===== config.mk =====
export PLATFORM = asap7
export DESIGN_NAME = uram_event_write_sm
export DESIGN_NICKNAME = d
export VERILOG_FILES = /design/src/rtl/uram_event_write_sm.sv
export SDC_FILE = /design/constraint.sdc
export NUM_CORES = 1
export LEC_CHECK = 0
export BUFFER_PORTS_ARGS = -buffer_cell BUFx2_ASAP7_75t_R
export CAP_MARGIN = 20
export CORE_MARGIN = 1.2
export CORE_UTILIZATION = 56
export CORNER = WC
export CTS_CLUSTER_SIZE = 8
export DETAILED_ROUTE_END_ITERATION = 8
export PLACE_DENSITY_LB_ADDON = 0.12
export SLEW_MARGIN = 40
export SYNTH_ARGS = -nofsm -noshare
export SYNTH_HDL_FRONTEND = slang
export SYNTH_SLANG_ARGS = --single-unit

===== constraint.sdc =====
# times in ps, capacitances in fF
create_clock -name clk_i -period 560 [get_ports clk_i]
set_input_delay 0 -clock clk_i [delete_from_list [all_inputs] [get_ports clk_i]]
set_output_delay 0 -clock clk_i [all_outputs]
set_load 1 [all_outputs]

===== src/rtl/uram_event_write_sm.sv =====
// Write-side sequencer for the URAM event buffer: cascaded BRAM address/enables, buffer index, occupancy.
// Writes take effect on the clk_i edge of an accepted word; starts are dropped, never stalled, when all buffers are full.
module uram_event_write_sm #(
    parameter int NBUF_BITS = 2,
    parameter int NUM_UADDR = 128
) (
    input  logic                      clk_i,
    input  logic                      rst_i,
    input  logic                      clk_ce_i,
    input  logic                      event_start_i,
    input  logic                      dat_valid_i,
    output logic                      header_wr_o,
    output logic [$clog2(NUM_UADDR)+1:0] bram_addr_o,
    output logic [2:0]                bram_we_o,
    output logic [NBUF_BITS-1:0]      buf_idx_o,
    output logic                      data_available_o,
    input  logic                      complete_i,
    output logic                      full_o,
    output logic                      busy_o,
    output logic [15:0]               drop_count_o,
    output logic                      underflow_err_o
);
    localparam int UA_W  = $clog2(NUM_UADDR);
    localparam int CNT_W = NBUF_BITS + 1;
    localparam logic [CNT_W-1:0] FULL_CNT = CNT_W'(1) << NBUF_BITS;
    localparam logic [UA_W-1:0]  LAST_UA  = UA_W'(NUM_UADDR - 1);

    typedef enum logic [0:0] {S_IDLE = 1'b0, S_WRITE = 1'b1} state_t;

    state_t              r_state;
    state_t              w_state_nxt;
    logic [1:0]          r_laddr;
    logic [UA_W-1:0]     r_uaddr;
    logic [2:0]          r_active;
    logic [NBUF_BITS-1:0] r_buf_idx;
    logic [CNT_W-1:0]    r_count;
    logic [CNT_W-1:0]    w_count_nxt;
    logic                w_underflow_set;
    logic                r_data_avail;
    logic                r_full;
    logic [15:0]         r_drop_count;
    logic                r_underflow;

    logic w_wr, w_last, w_start, w_accept, w_drop;

    assign w_wr     = (r_state == S_WRITE) && clk_ce_i && dat_valid_i;
    assign w_last   = w_wr && r_active[2] && (r_uaddr == LAST_UA) && (r_laddr == 2'd3);
    assign w_start  = (r_state == S_IDLE) && clk_ce_i && event_start_i;
    // Decision uses the registered full flag, so a same-cycle complete_i cannot rescue a start.
    assign w_accept = w_start && !r_full;
    assign w_drop   = w_start && r_full;

    always_ff @(posedge clk_i) begin
        if (rst_i) r_state <= S_IDLE;
        else       r_state <= w_state_nxt;
    end

    always_comb begin
        w_state_nxt = r_state;
        case (r_state)
            S_IDLE:  if (w_accept) w_state_nxt = S_WRITE;
            S_WRITE: if (w_last)   w_state_nxt = S_IDLE;
            default: w_state_nxt = S_IDLE;
        endcase
    end

    always_ff @(posedge clk_i) begin
        if (rst_i) begin
            r_laddr  <= '0;
            r_uaddr  <= '0;
            r_active <= 3'b001;
        end else if (w_accept) begin
            r_laddr  <= '0;
            r_uaddr  <= '0;
            r_active <= 3'b001;
        end else if (w_wr) begin
            r_laddr <= r_laddr + 2'd1;
            if (r_laddr == 2'd3) begin
                r_active <= {r_active[1:0], r_active[2]};
                if (r_active[2]) r_uaddr <= r_uaddr + 1'b1;
            end
        end
    end

    always_comb begin
        w_count_nxt     = r_count;
        w_underflow_set = 1'b0;
        if (w_last && !complete_i) begin
            w_count_nxt = r_count + 1'b1;
        end else if (complete_i && !w_last) begin
            if (r_count != '0) w_count_nxt = r_count - 1'b1;
            else               w_underflow_set = 1'b1;
        end
    end

    always_ff @(posedge clk_i) begin
        if (rst_i) begin
            r_buf_idx    <= '0;
            r_count      <= '0;
            r_data_avail <= 1'b0;
            r_full       <= 1'b0;
            r_drop_count <= '0;
            r_underflow  <= 1'b0;
        end else begin
            if (w_last) r_buf_idx <= r_buf_idx + 1'b1;
            r_count      <= w_count_nxt;
            r_data_avail <= (w_count_nxt != '0);
            r_full       <= (w_count_nxt == FULL_CNT);
            if (w_drop && (r_drop_count != 16'hFFFF)) r_drop_count <= r_drop_count + 16'd1;
            if (w_underflow_set) r_underflow <= 1'b1;
        end
    end

    assign header_wr_o      = w_accept;
    assign bram_addr_o      = {r_uaddr, r_laddr};
    assign bram_we_o        = w_wr ? r_active : 3'b000;
    assign buf_idx_o        = r_buf_idx;
    assign data_available_o = r_data_avail;
    assign full_o           = r_full;
    assign busy_o           = (r_state == S_WRITE);
    assign drop_count_o     = r_drop_count;
    assign underflow_err_o  = r_underflow;
endmodule


==> results of run 1 <==
-- placed cells by master (no fill, tap or decap) --
cell,n
AND2x2,10
AND3x1,14
AND4x1,1
AND5x1,2
AO21x1,9
AO22x1,1
AOI211x1,2
AOI21x1,3
BUFx10,2
BUFx2,52
DFFHQNx1,37
INVx1,38
NAND2x1,16
NOR2x1,5
NOR3x1,2
OA211x2,12
OA21x2,4
OA221x2,1
OA31x2,1
OAI21x1,13
OR2x2,5
OR2x4,1
OR3x1,15
OR4x1,7
OR4x2,3
OR5x1,4
XNOR2x2,5
XOR2x2,1
-- Yosys cell counts --
library cell	instances
OR5x1	4
AO21x1	9
BUFx5	1
OR3x1	15
NAND2x1	16
OA21x2	4
BUFx6f	1
BUFx2	18
OA211x2	12
OA31x2	1
XOR2x2	1
AND4x1	1
XNOR2x2	5
OA221x2	1
AOI21x1	3
AND3x1	14
OR4x2	3
NOR3x1	2
DFFHQNx1	37
NOR2x1	5
OR2x2	5
AOI211x1	2
OR2x4	1
AND2x2	10
INVx1	38
AO22x1	1
AND5x1	2
OR4x1	7
OAI21x1	13
-- logic make-up (layout without fill, tap and decap cells) --
family | after synthesis | after routing | synth area share, %
and+or+nand+nor | 85 | 85 | 28.16
buffers and inverters | 58 | 92 | 11.41
AOI/OAI and AO/OA | 46 | 46 | 19.01
DFF | 37 | 37 | 38.03
xor gates and xnor gates | 6 | 6 | 3.392
-- routing by layer --
metal  track usage, %  vias up
M4              2.968       31
M6                  0        0
M2              14.61     1021
M5              2.849        0
M3              12.11       91
M7                  0        -
M1                  -      838
-- state kept, by name, indices dropped and copies added (netlist names) --
register / flops
r_laddr: 2
data_available_o: 1
underflow_err_o: 1
full_o: 1
r_count: 3
buf_idx_o: 2
drop_count_o: 16
r_uaddr: 7
busy_o: 1
r_active: 3
-- power groups by stage --
stage / logic (mW) / registers (mW) / clock network (mW)
finish: 0.00519 / 0.0617 / 0.0400
global placement: 0.00494 / 0.0644 / 0
detailed placement: 0.00492 / 0.0644 / 0
CTS: 0.00523 / 0.0617 / 0.0405
global route: 0.00547 / 0.0617 / 0.0422
floorplan: 0.00349 / 0.0644 / 0
-- worst min-delay path: cells and delay by family --
family,cells,cell delay (ps)
buffers and inverters,3,81
and+or+nand+nor,1,31
-- stage by stage --
stage                     power, mW  utilization [%]  setup WS (ps)  cell area (sq um)
after detailed placement    0.06932            65.59          100.1              31.32
after CTS                    0.1074            67.97          65.76              32.46
after floorplan             0.06786                -          91.56              28.37
after global placement      0.06934            65.59          105.4              31.32
after global routing         0.1093            67.97          49.11              32.46
final                        0.1069            67.97          61.80              32.46
-- path summary, 6_finish.rpt --
kind / start / endpoint / slack (ps)
setup / recovery: drop_count_o[3] / drop_count_o[15] / 62
hold / removal: rst_i / buf_idx_o[1] / 3
setup reg to reg: drop_count_o[3] / drop_count_o[15] / 62
hold reg to reg: buf_idx_o[0] / buf_idx_o[1] / 93
-- cell type report --
type,instances,area [sq um],area share (%)
clock buffer,8,0.8456,2.606
inverter,38,1.662,5.121
multi-input combinational,137,14.35,44.20
sequential,37,10.79,33.24
tap,50,1.458,4.492
timing repair buffer,46,3.353,10.33
==> summary.md, run 1 <==
| Metric | Value |
|---|---|
| Finished Layout Cells | `316` |
| Area leader, netlist | `DFFHQNx1` |
| Gate Count Post-Synth | `232` |
| RD Place Congestion | `0.5531` |
| Worst path max stage delay | `~110 ps` |
| Distinct cell type count after synthesis | `29` |
| Post-DR wirelength/cell | `1.462 um` |
| Mean Syn Cell Area | `0.1223 sq um` |
| Detailed Route Iter0 Violations | `66` |
| Clock Sink Count | `37` |
| Net switching power | `22.85 uW` |
| Total Routing Usage GR | `6.622%` |
| Unrepaired setup endpoints after global routing | `false` |
| Maximum clock frequency | `2.007 GHz` |
| Switching share of power | `21.38%` |
| Clock buffer count from CTS | `5` |
| Die ar. | `90.57 sq um` |
| Worst path bufs/invs | `1` |
| Area contributors post-synth | `DFFHQNx1, INVx1, OAI21x1` |
| N_diodes | `0` |
| Placed insts | `around 300` |
| Synth warn | `1` |
| Post-CTS Resized | `0` |
| Routed wl M4 | `35 um` |
| Hold buffer count at CTS | `4` |
| Reg clk slew, reported paths | `56 ps` |
| Hold depth | `4` |
| Total number of vias | `~2.0k` |
| Clk Latency, worst-skew pair | `80 ps` |
| Int Pwr | `between 80 and 90 uW` |
| Hold slack | `3.004 ps` |
| # H-tree levels | `2` |
| NumNets Final | `271` |
| Layout cell share with drive strength beyond 1 | `a little over a third` |
| GRT Residual Overflow | `0` |
| WL M3 | `214 um` |
| Wirelength, routed | `~460 um` |
| Mapped Area | `28.37 sq um` |
| Top Metal Used | `M5` |
| TNS Setup | `0 ps` |
| Row count | `25` |
| Synthesized flop and latch total | `37` |
| Post-CTS Setup Bufs | `0` |
| Pleak | `444.2 nW` |
| Final Hold Fails | `0` |
| Filler cell count in the final layout | `271` |
| TritonCTS clock tree | `built` |
| Worst path cell trace | `OR5x1, OR4x2, OR4x1, OR3x1, AOI21x1, BUFx2` |
| First-pass GRT wire length | `775 um` |
| Clock skew | `9.480 ps` |
| CP max FO | `7` |
| Chip height | `9.517 um` |
| Pin count of the biggest net entering global routing | `18` |
| Slew margin rel. | `53.03%` |
| Crit-path leading delay family | `simple AND/OR/NAND/NOR gates` |
| Seq pwr share | `between 50 and 60%` |
| VDD IR max | `just over 900 uV` |
| Critical path type | `reg -> reg` |
| Deepest clock path buffer count | `2` |
| Clock share of power | `37.4%` |
| Post-DP HPWL | `355.1 um` |
| DIE WIDTH | `9.517 um` |
| Crit path depth | `6` |
| Input/output buffers | `40` |
| PwrDens | `~3300 mW/mm^2` |
| Io pins | `41` |
| Synthesized Nets | `238` |
| Tightest Pin Transition | `~150 ps` |
| Root Buffer | `BUFx2` |
| Core Area | `47.75 sq um` |
| Required time worst endpoint | `620 ps` |
| Outcome | `finished clean` |
| Via-per-instance ratio | `approximately 6.3` |
| Comb pwr share | `~4.9%` |
| Min-delay worst type | `in -> reg` |
| Antenna-violating nets left | `0` |
| WL M2 | `189 um` |
| Final min period | `498.2 ps` |
| Worst reg-to-reg path cell count | `6` |
| First-pass DRT Iterations | `3` |
| Final setup vio count | `0` |
| Area Growth Syn to Fin | `14.39%` |
| Startpoint Class | `register` |
| Number of global-route vias before repair | `1,797` |
| Final slew viol count | `0` |
| Slowest stage cell, crit path | `DFFHQNx1` |
| Final period util | `between 80% and 90%` |
| Worst setup EP type | `register` |
| Synth top area share | `38.03%` |
| Initial Utilization | `slightly below 60%` |
| MaxCap Viol Count | `0` |
| Arrival time at the worst endpoint | `between 500 and 600 ps` |
| Seq/Total Area, Yosys | `38.03%` |
| Drt drc | `0` |
Power figures use the tool's default switching activity.
==> run 2: changes to the inputs <==
--- a/config.mk
+++ b/config.mk
@@ -8,7 +8,7 @@
 export BUFFER_PORTS_ARGS = -buffer_cell BUFx2_ASAP7_75t_R
 export CAP_MARGIN = 20
 export CORE_MARGIN = 1.2
-export CORE_UTILIZATION = 56
+export CORE_UTILIZATION = 35
 export CORNER = WC
 export CTS_CLUSTER_SIZE = 8
 export DETAILED_ROUTE_END_ITERATION = 8
==> run 2 against run 1 <==
Setup slack lost 0.19 ps. Final cell count grew 4.4%. Maximum frequency is essentially flat. Largest power group unchanged. Critical path type unchanged. Flip-flop and latch count is the same. Critical path depth is the same. Die area grew 44%. Clock power shrank 5%. Global-route usage shrank 2.0 points. Total power shrank 1.8%.
==> summary.md, run 2 (synthesis gave the netlist of run 1 again) <==
| Metric | Value |
|---|---|
| Io pins | `41 (unchanged)` |
| Worst reg-to-reg path cell count | `6 (unchanged)` |
| # H-tree levels | `2 (unchanged)` |
| Crit Reg-Reg Startpoint | `drop_count_o[3] (unchanged)` |
| Reg2reg setup slack | `62 ps (about the same)` |
| Final min period | `498.4 ps (was 498.2 ps)` |
| Final slew viol count | `0 (unchanged)` |
| Clock skew | `8.425 ps (was 9.480 ps)` |
| Most frequent cells in the layout | `BUFx2, INVx1, DFFHQNx1 (unchanged)` |
| Number of global-route vias before repair | `1,880 (was 1,797)` |
| RR Endpoint | `drop_count_o[15] (unchanged)` |
| MaxCap Viol Count | `0 (unchanged)` |
| Maximum clock frequency | `2.006 GHz (was 2.007 GHz)` |
| NumNets Final | `271 (unchanged)` |
| Clk Latency, worst-skew pair | `78 ps (was 80 ps)` |
| Die ar. | `130.0 sq um (was 90.57 sq um)` |
| Input/output buffers | `40 (unchanged)` |
| Detailed Route Iter0 Violations | `29 (was 66)` |
| Worst path max stage delay | `107 ps (was 108 ps)` |
| Slowest stage cell, crit path | `DFFHQNx1 (unchanged)` |
| Worst setup EP type | `register (unchanged)` |
| Worst path cell trace | `OR5x1, OR4x2, OR4x1, OR3x1, AOI21x1, BUFx2 (unchanged)` |
| Initial Utilization | `36.86% (was 59.42%)` |
| Post-DR wirelength/cell | `1.464 um (was 1.462 um)` |
| GRT Residual Overflow | `0 (unchanged)` |
| PwrDens | `3199 mW/mm^2 (was 3294 mW/mm^2)` |
| N_diodes | `0 (unchanged)` |
| Final period util | `89.00% (was 88.96%)` |
| Routed wl M4 | `33 um (was 35 um)` |
| TNS Setup | `0 ps (unchanged)` |
| Via-per-instance ratio | `5.945 (was 6.269)` |
| Worst path bufs/invs | `1 (unchanged)` |
| Final Hold Fails | `0 (unchanged)` |
| Total number of vias | `1,962 (was 1,981)` |
| Area Growth Syn to Fin | `15.67% (was 14.39%)` |
| Critical path type | `reg -> reg (unchanged)` |
| Most common cell after layout, fill and taps aside | `BUFx2 (unchanged)` |
| Required time worst endpoint | `617 ps (was 620 ps)` |
| First-pass DRT Iterations | `2 (was 3)` |
| Deepest clock path buffer count | `2 (unchanged)` |
| Outcome | `finished clean (unchanged)` |
| Clock Sink Count | `37 (unchanged)` |
| First-pass GRT wire length | `821 um (was 775 um)` |
| Pleak | `442.8 nW (was 444.2 nW)` |
| TritonCTS clock tree | `built (unchanged)` |
| Tot Pwr | `105.0 uW (was 106.9 uW)` |
| Unrepaired setup endpoints after global routing | `false (unchanged)` |
| Final setup vio count | `0 (unchanged)` |
| Placed insts | `318 (was 304)` |
| CP max FO | `7 (unchanged)` |
| Post-DP HPWL | `378.4 um (was 355.1 um)` |
| Chip height | `11.40 um (was 9.517 um)` |
| RD Place Congestion | `0.5101 (was 0.5531)` |
| Hold depth | `5 (was 4)` |
| Core Util, Final | `42.63% (was 67.97%)` |
| Drt drc | `0 (unchanged)` |
| Wirelength, routed | `483 um (was 462 um)` |
| Finished Layout Cells | `330 (was 316)` |
| Row count | `32 (was 25)` |
| Total Routing Usage GR | `4.656% (was 6.622%)` |
| Hold buffer count at CTS | `4 (unchanged)` |
| WL M2 | `202 um (was 189 um)` |
| Crit-path leading delay family | `simple AND/OR/NAND/NOR gates (unchanged)` |
| Hold slack | `6.205 ps (was 3.004 ps)` |
| Hold endpoint | `r_laddr[1] (was buf_idx_o[1])` |
| Root Buffer | `BUFx2 (unchanged)` |
| Antenna-violating nets left | `0 (unchanged)` |
| Post-CTS Resized | `0 (unchanged)` |
| Tightest Pin Transition | `155.4 ps (was 150.3 ps)` |
| DIE WIDTH | `11.40 um (was 9.517 um)` |
| Slew margin rel. | `51.43% (was 53.03%)` |
| Startpoint Class | `register (unchanged)` |
| Hold path start | `dat_valid_i (was rst_i)` |
| Clock buffer count from CTS | `5 (unchanged)` |
| VDD IR max | `893.8 uV (was 916.6 uV)` |
| Pin count of the biggest net entering global routing | `18 (unchanged)` |
| Post-CTS Setup Bufs | `0 (unchanged)` |
| Largest register FFs | `16 (unchanged)` |
| Layout cell share with drive strength beyond 1 | `36.47% (unchanged)` |
| Core Area | `76.98 sq um (was 47.75 sq um)` |
| Reg clk slew, reported paths | `54 ps (was 56 ps)` |
| Min-delay worst type | `in -> reg (unchanged)` |
| WL M3 | `221 um (was 214 um)` |
| Arrival time at the worst endpoint | `556 ps (was 558 ps)` |
## run 2: changes by cell type in the layout (fill, tap and decap cells not counted)
cell and change:
BUFx10 -1, BUFx4f +2, BUFx2 -1
## run 2: layout make-up
class / count / area (sq um)
fillers: 415 / 44.16
well taps: 64 / 1.866
flip-flops and latches: 37 / 10.79
multi-input cells: 137 / 14.35
clock buffers: 8 / 0.8019
inverters: 38 / 1.662
repair buffers: 46 / 3.353
## run 2: worst max-delay path by stage
stage / start / end / cells after the start
after global routing: drop_count_o[3] / drop_count_o[15] / 6
after CTS: drop_count_o[3] / drop_count_o[15] / 6
after detailed placement: drop_count_o[3] / drop_count_o[15] / 5
final: drop_count_o[3] / drop_count_o[15] / 6
after floorplan: drop_count_o[3] / drop_count_o[13] / 6
after global placement: drop_count_o[1] / drop_count_o[15] / 5
## run 2: routing by layer
layer	track usage, %	vias to the layer above	share of wire (%)
M1	-	838	-
M2	10.20	1018	42
M3	8.763	76	46
M4	1.853	30	6.8
M5	1.946	0	5.2
M6	0	0	0
M7	0	-	0
## run 2: stage by stage
step | instance area (sq um) | setup slack, ps
floorplan | 28.37 | 91.56
global placement | 31.73 | 102.3
detailed placement | 31.73 | 97.49
CTS | 32.82 | 61.43
global route | 32.82 | 47.61
finish | 32.82 | 61.62
## run 2: worst reg2reg max path, stage delays in order (launching register included)
cell,delay (ps)
DFFHQNx1,107
OR5x1,92
OR4x2,92
OR4x1,84
OR3x1,55
AOI21x1,19
BUFx2,29
## run 2: power by group
part,switching (mW),internal [mW],total [mW]
Sequential,0.000252,0.0614,0.0617
Combinational,0.00278,0.00206,0.00517
Clock,0.0201,0.0180,0.0381
Total,0.0231,0.0814,0.105
==> run 3: changes to the inputs <==
--- a/config.mk
+++ b/config.mk
@@ -12,6 +12,7 @@
 export CORNER = WC
 export CTS_CLUSTER_SIZE = 8
 export DETAILED_ROUTE_END_ITERATION = 8
+export MAX_ROUTING_LAYER = M5
 export PLACE_DENSITY_LB_ADDON = 0.12
 export SLEW_MARGIN = 40
 export SYNTH_ARGS = -nofsm -noshare
==> run 3 against run 2 <==
Maximum frequency up 1.0%. First-iteration DRC count up 130%. Sequential power about the same. Routed wire length up 2.1%. Critical path depth unchanged. Via count up 1.1%. Core utilization down 0.32 points. Design area down 0.76%. Total power down 7.7%. Final cell count down 0.30%.
==> summary.md, run 3 (synthesis gave the netlist of run 1 again) <==
| Metric | Value |
|---|---|
| GR Util M2 | `10.20% (about the same)` |
| Drt drc | `0 (unchanged)` |
| Crit-path leading delay family | `simple AND/OR/NAND/NOR gates (unchanged)` |
| PwrDens | `2975 mW/mm^2 (was 3199 mW/mm^2)` |
| Number of global-route vias before repair | `1,854 (was 1,880)` |
| Filler cell count in the final layout | `427 (was 415)` |
| Placed cell areas | `31.73 sq um (unchanged)` |
| Worst setup EP type | `register (unchanged)` |
| Critical path type | `reg -> reg (unchanged)` |
| Detailed Route Iter0 Violations | `66 (was 29)` |
| Worst reg-to-reg path cell count | `6 (unchanged)` |
| Maximum clock frequency | `2.026 GHz (was 2.006 GHz)` |
| Worst path cell trace | `OR5x1, OR4x2, OR4x1, OR3x1, AOI21x1, BUFx2 (unchanged)` |
| Total number of vias | `1,983 (was 1,962)` |
| Final min period | `493.5 ps (was 498.4 ps)` |
| DIE WIDTH | `11.40 um (unchanged)` |
| GRT Residual Overflow | `0 (unchanged)` |
| Gr busiest metal | `M2 (unchanged)` |
| Row count | `32 (unchanged)` |
| Hold depth | `4 (was 5)` |
| Antenna-violating nets left | `0 (unchanged)` |
| # H-tree levels | `2 (unchanged)` |
| Switching share of power | `22.72% (was 22.00%)` |
| Unrepaired setup endpoints after global routing | `false (unchanged)` |
| Final period util | `88.12% (was 89.00%)` |
| Final Hold Fails | `0 (unchanged)` |
| MaxCap Viol Count | `0 (unchanged)` |
| Post-CTS Resized | `0 (unchanged)` |
| Final setup vio count | `0 (unchanged)` |
| NumNets Final | `271 (unchanged)` |
| Clk Latency, worst-skew pair | `77 ps (was 78 ps)` |
| Clock skew | `7.002 ps (was 8.425 ps)` |
| Worst path max stage delay | `105 ps (was 107 ps)` |
| Deepest clock path buffer count | `2 (unchanged)` |
| First-pass DRT Iterations | `2 (unchanged)` |
| Pin count of the biggest net entering global routing | `18 (unchanged)` |
| N_diodes | `0 (unchanged)` |
| Final slew viol count | `0 (unchanged)` |
| Root Buffer | `BUFx2 (unchanged)` |
| Clock share of power | `30.9% (was 36.3%)` |
| Min-delay worst type | `in -> reg (unchanged)` |
| Net switching power | `22.02 uW (was 23.10 uW)` |
| Most common cell after layout, fill and taps aside | `BUFx2 (unchanged)` |
| Slowest stage cell, crit path | `DFFHQNx1 (unchanged)` |
| Required time worst endpoint | `618 ps (was 617 ps)` |
| Reg clk slew, reported paths | `51 ps (was 54 ps)` |
| RD Place Congestion | `0.5552 (was 0.5101)` |
| Worst path bufs/invs | `1 (unchanged)` |
| Wirelength, routed | `493 um (was 483 um)` |
| Via-per-instance ratio | `6.027 (was 5.945)` |
| Most frequent cells in the layout | `BUFx2, INVx1, DFFHQNx1 (unchanged)` |
| Area Growth Syn to Fin | `14.80% (was 15.67%)` |
| First-pass GRT wire length | `815 um (was 821 um)` |
| Layout cell share with drive strength beyond 1 | `36.23% (was 36.47%)` |
| TritonCTS clock tree | `built (unchanged)` |
| Clock buffer count from CTS | `5 (unchanged)` |
| Post-DR wirelength/cell | `1.498 um (was 1.464 um)` |
| Core Area | `76.98 sq um (unchanged)` |
| Int Pwr | `74.45 uW (was 81.44 uW)` |
| Post-DP HPWL | `380.6 um (was 378.4 um)` |
| Fin area | `32.57 sq um (was 32.82 sq um)` |
| Placed insts | `318 (unchanged)` |
| Total Routing Usage GR | `5.986% (was 4.656%)` |
| Core Util, Final | `42.31% (was 42.63%)` |
| Slew margin rel. | `52.11% (was 51.43%)` |
| M4 global-route usage | `1.793% (was 1.853%)` |
| Seq pwr share | `63.7% (was 58.8%)` |
| Clock Sink Count | `37 (unchanged)` |
| Tot Pwr | `96.91 uW (was 105.0 uW)` |
| Chip height | `11.40 um (unchanged)` |
| Outcome | `finished clean (unchanged)` |
| Pleak | `437.6 nW (was 442.8 nW)` |
| Finished Layout Cells | `329 (was 330)` |
| Largest register FFs | `16 (unchanged)` |
| Tightest Pin Transition | `153.2 ps (was 155.4 ps)` |
| Die ar. | `130.0 sq um (unchanged)` |
| TNS Setup | `0 ps (unchanged)` |
| Input/output buffers | `40 (unchanged)` |
| Comb pwr share | `5.4% (was 4.9%)` |
| CP max FO | `7 (unchanged)` |
| Crit path depth | `6 (unchanged)` |
| Arrival time at the worst endpoint | `551 ps (was 556 ps)` |
| Post-CTS Setup Bufs | `0 (unchanged)` |
| Startpoint Class | `register (unchanged)` |
| GR Util M3 | `8.511% (was 8.763%)` |
| Initial Utilization | `36.86% (unchanged)` |
| VDD IR max | `745.3 uV (was 893.8 uV)` |
| Io pins | `41 (unchanged)` |
run 3: cell count changes in the layout (fill, tap and decap cells not counted), sizes merged:
cell,before,now
BUF,54,53
run 3: worst register-to-register path: cells and delay by family (launching register included):
family | cells | stage delay, ps
compound gates | 1 | 19
buf+inv | 1 | 29
flops | 1 | 105
simple gates | 4 | 323
run 3: final cells by class:
cell class              instances  area, sq um  area share (%)
clock buffers                   7       0.5540           1.701
inverters                      38        1.662           5.103
multi-input cells             137        14.35           44.05
flip-flops and latches         37        10.79           33.12
well taps                      64        1.866           5.730
repair buffers                 46        3.353           10.30
run 3: worst paths after layout:
path / startpoint / to / slack (ps)
min: dat_valid_i / r_laddr[0] / 11
max: drop_count_o[3] / drop_count_o[15] / 67
max reg2reg: drop_count_o[3] / drop_count_o[15] / 67
min reg2reg: buf_idx_o[0] / buf_idx_o[1] / 101
run 3: power by group through the flow:
stage	clock [mW]	combinational (mW)	sequential [mW]
after floorplan	0	0.00349	0.0644
after detailed placement	0	0.00500	0.0644
final	0.0300	0.00520	0.0617
after global placement	0	0.00503	0.0644
after CTS	0.0309	0.00529	0.0617
after global routing	0.0325	0.00557	0.0617
run 3: metrics by stage:
stage / hold slack [ps] / setup slack [ps]
floorplan: -8.678 / 91.56
global placement: 36.56 / 102.4
detailed placement: 36.51 / 99.06
CTS: 6.949 / 66.90
global route: 7.181 / 54.23
finish: 11.02 / 66.53
run 3: repair_timing:
action,CTS,global route
endpoints found under the setup margin,0,0
endpoints found under the hold margin,5,0
hold buffers,4,0
run 3: layer usage:
metal	share of wire (%)	routed length, um	up-vias
M1	-	-	837
M2	44	215	1041
M3	45	220	76
M4	5.7	28	29
M5	5.7	28	0
M6	0	0	0
M7	0	0	-
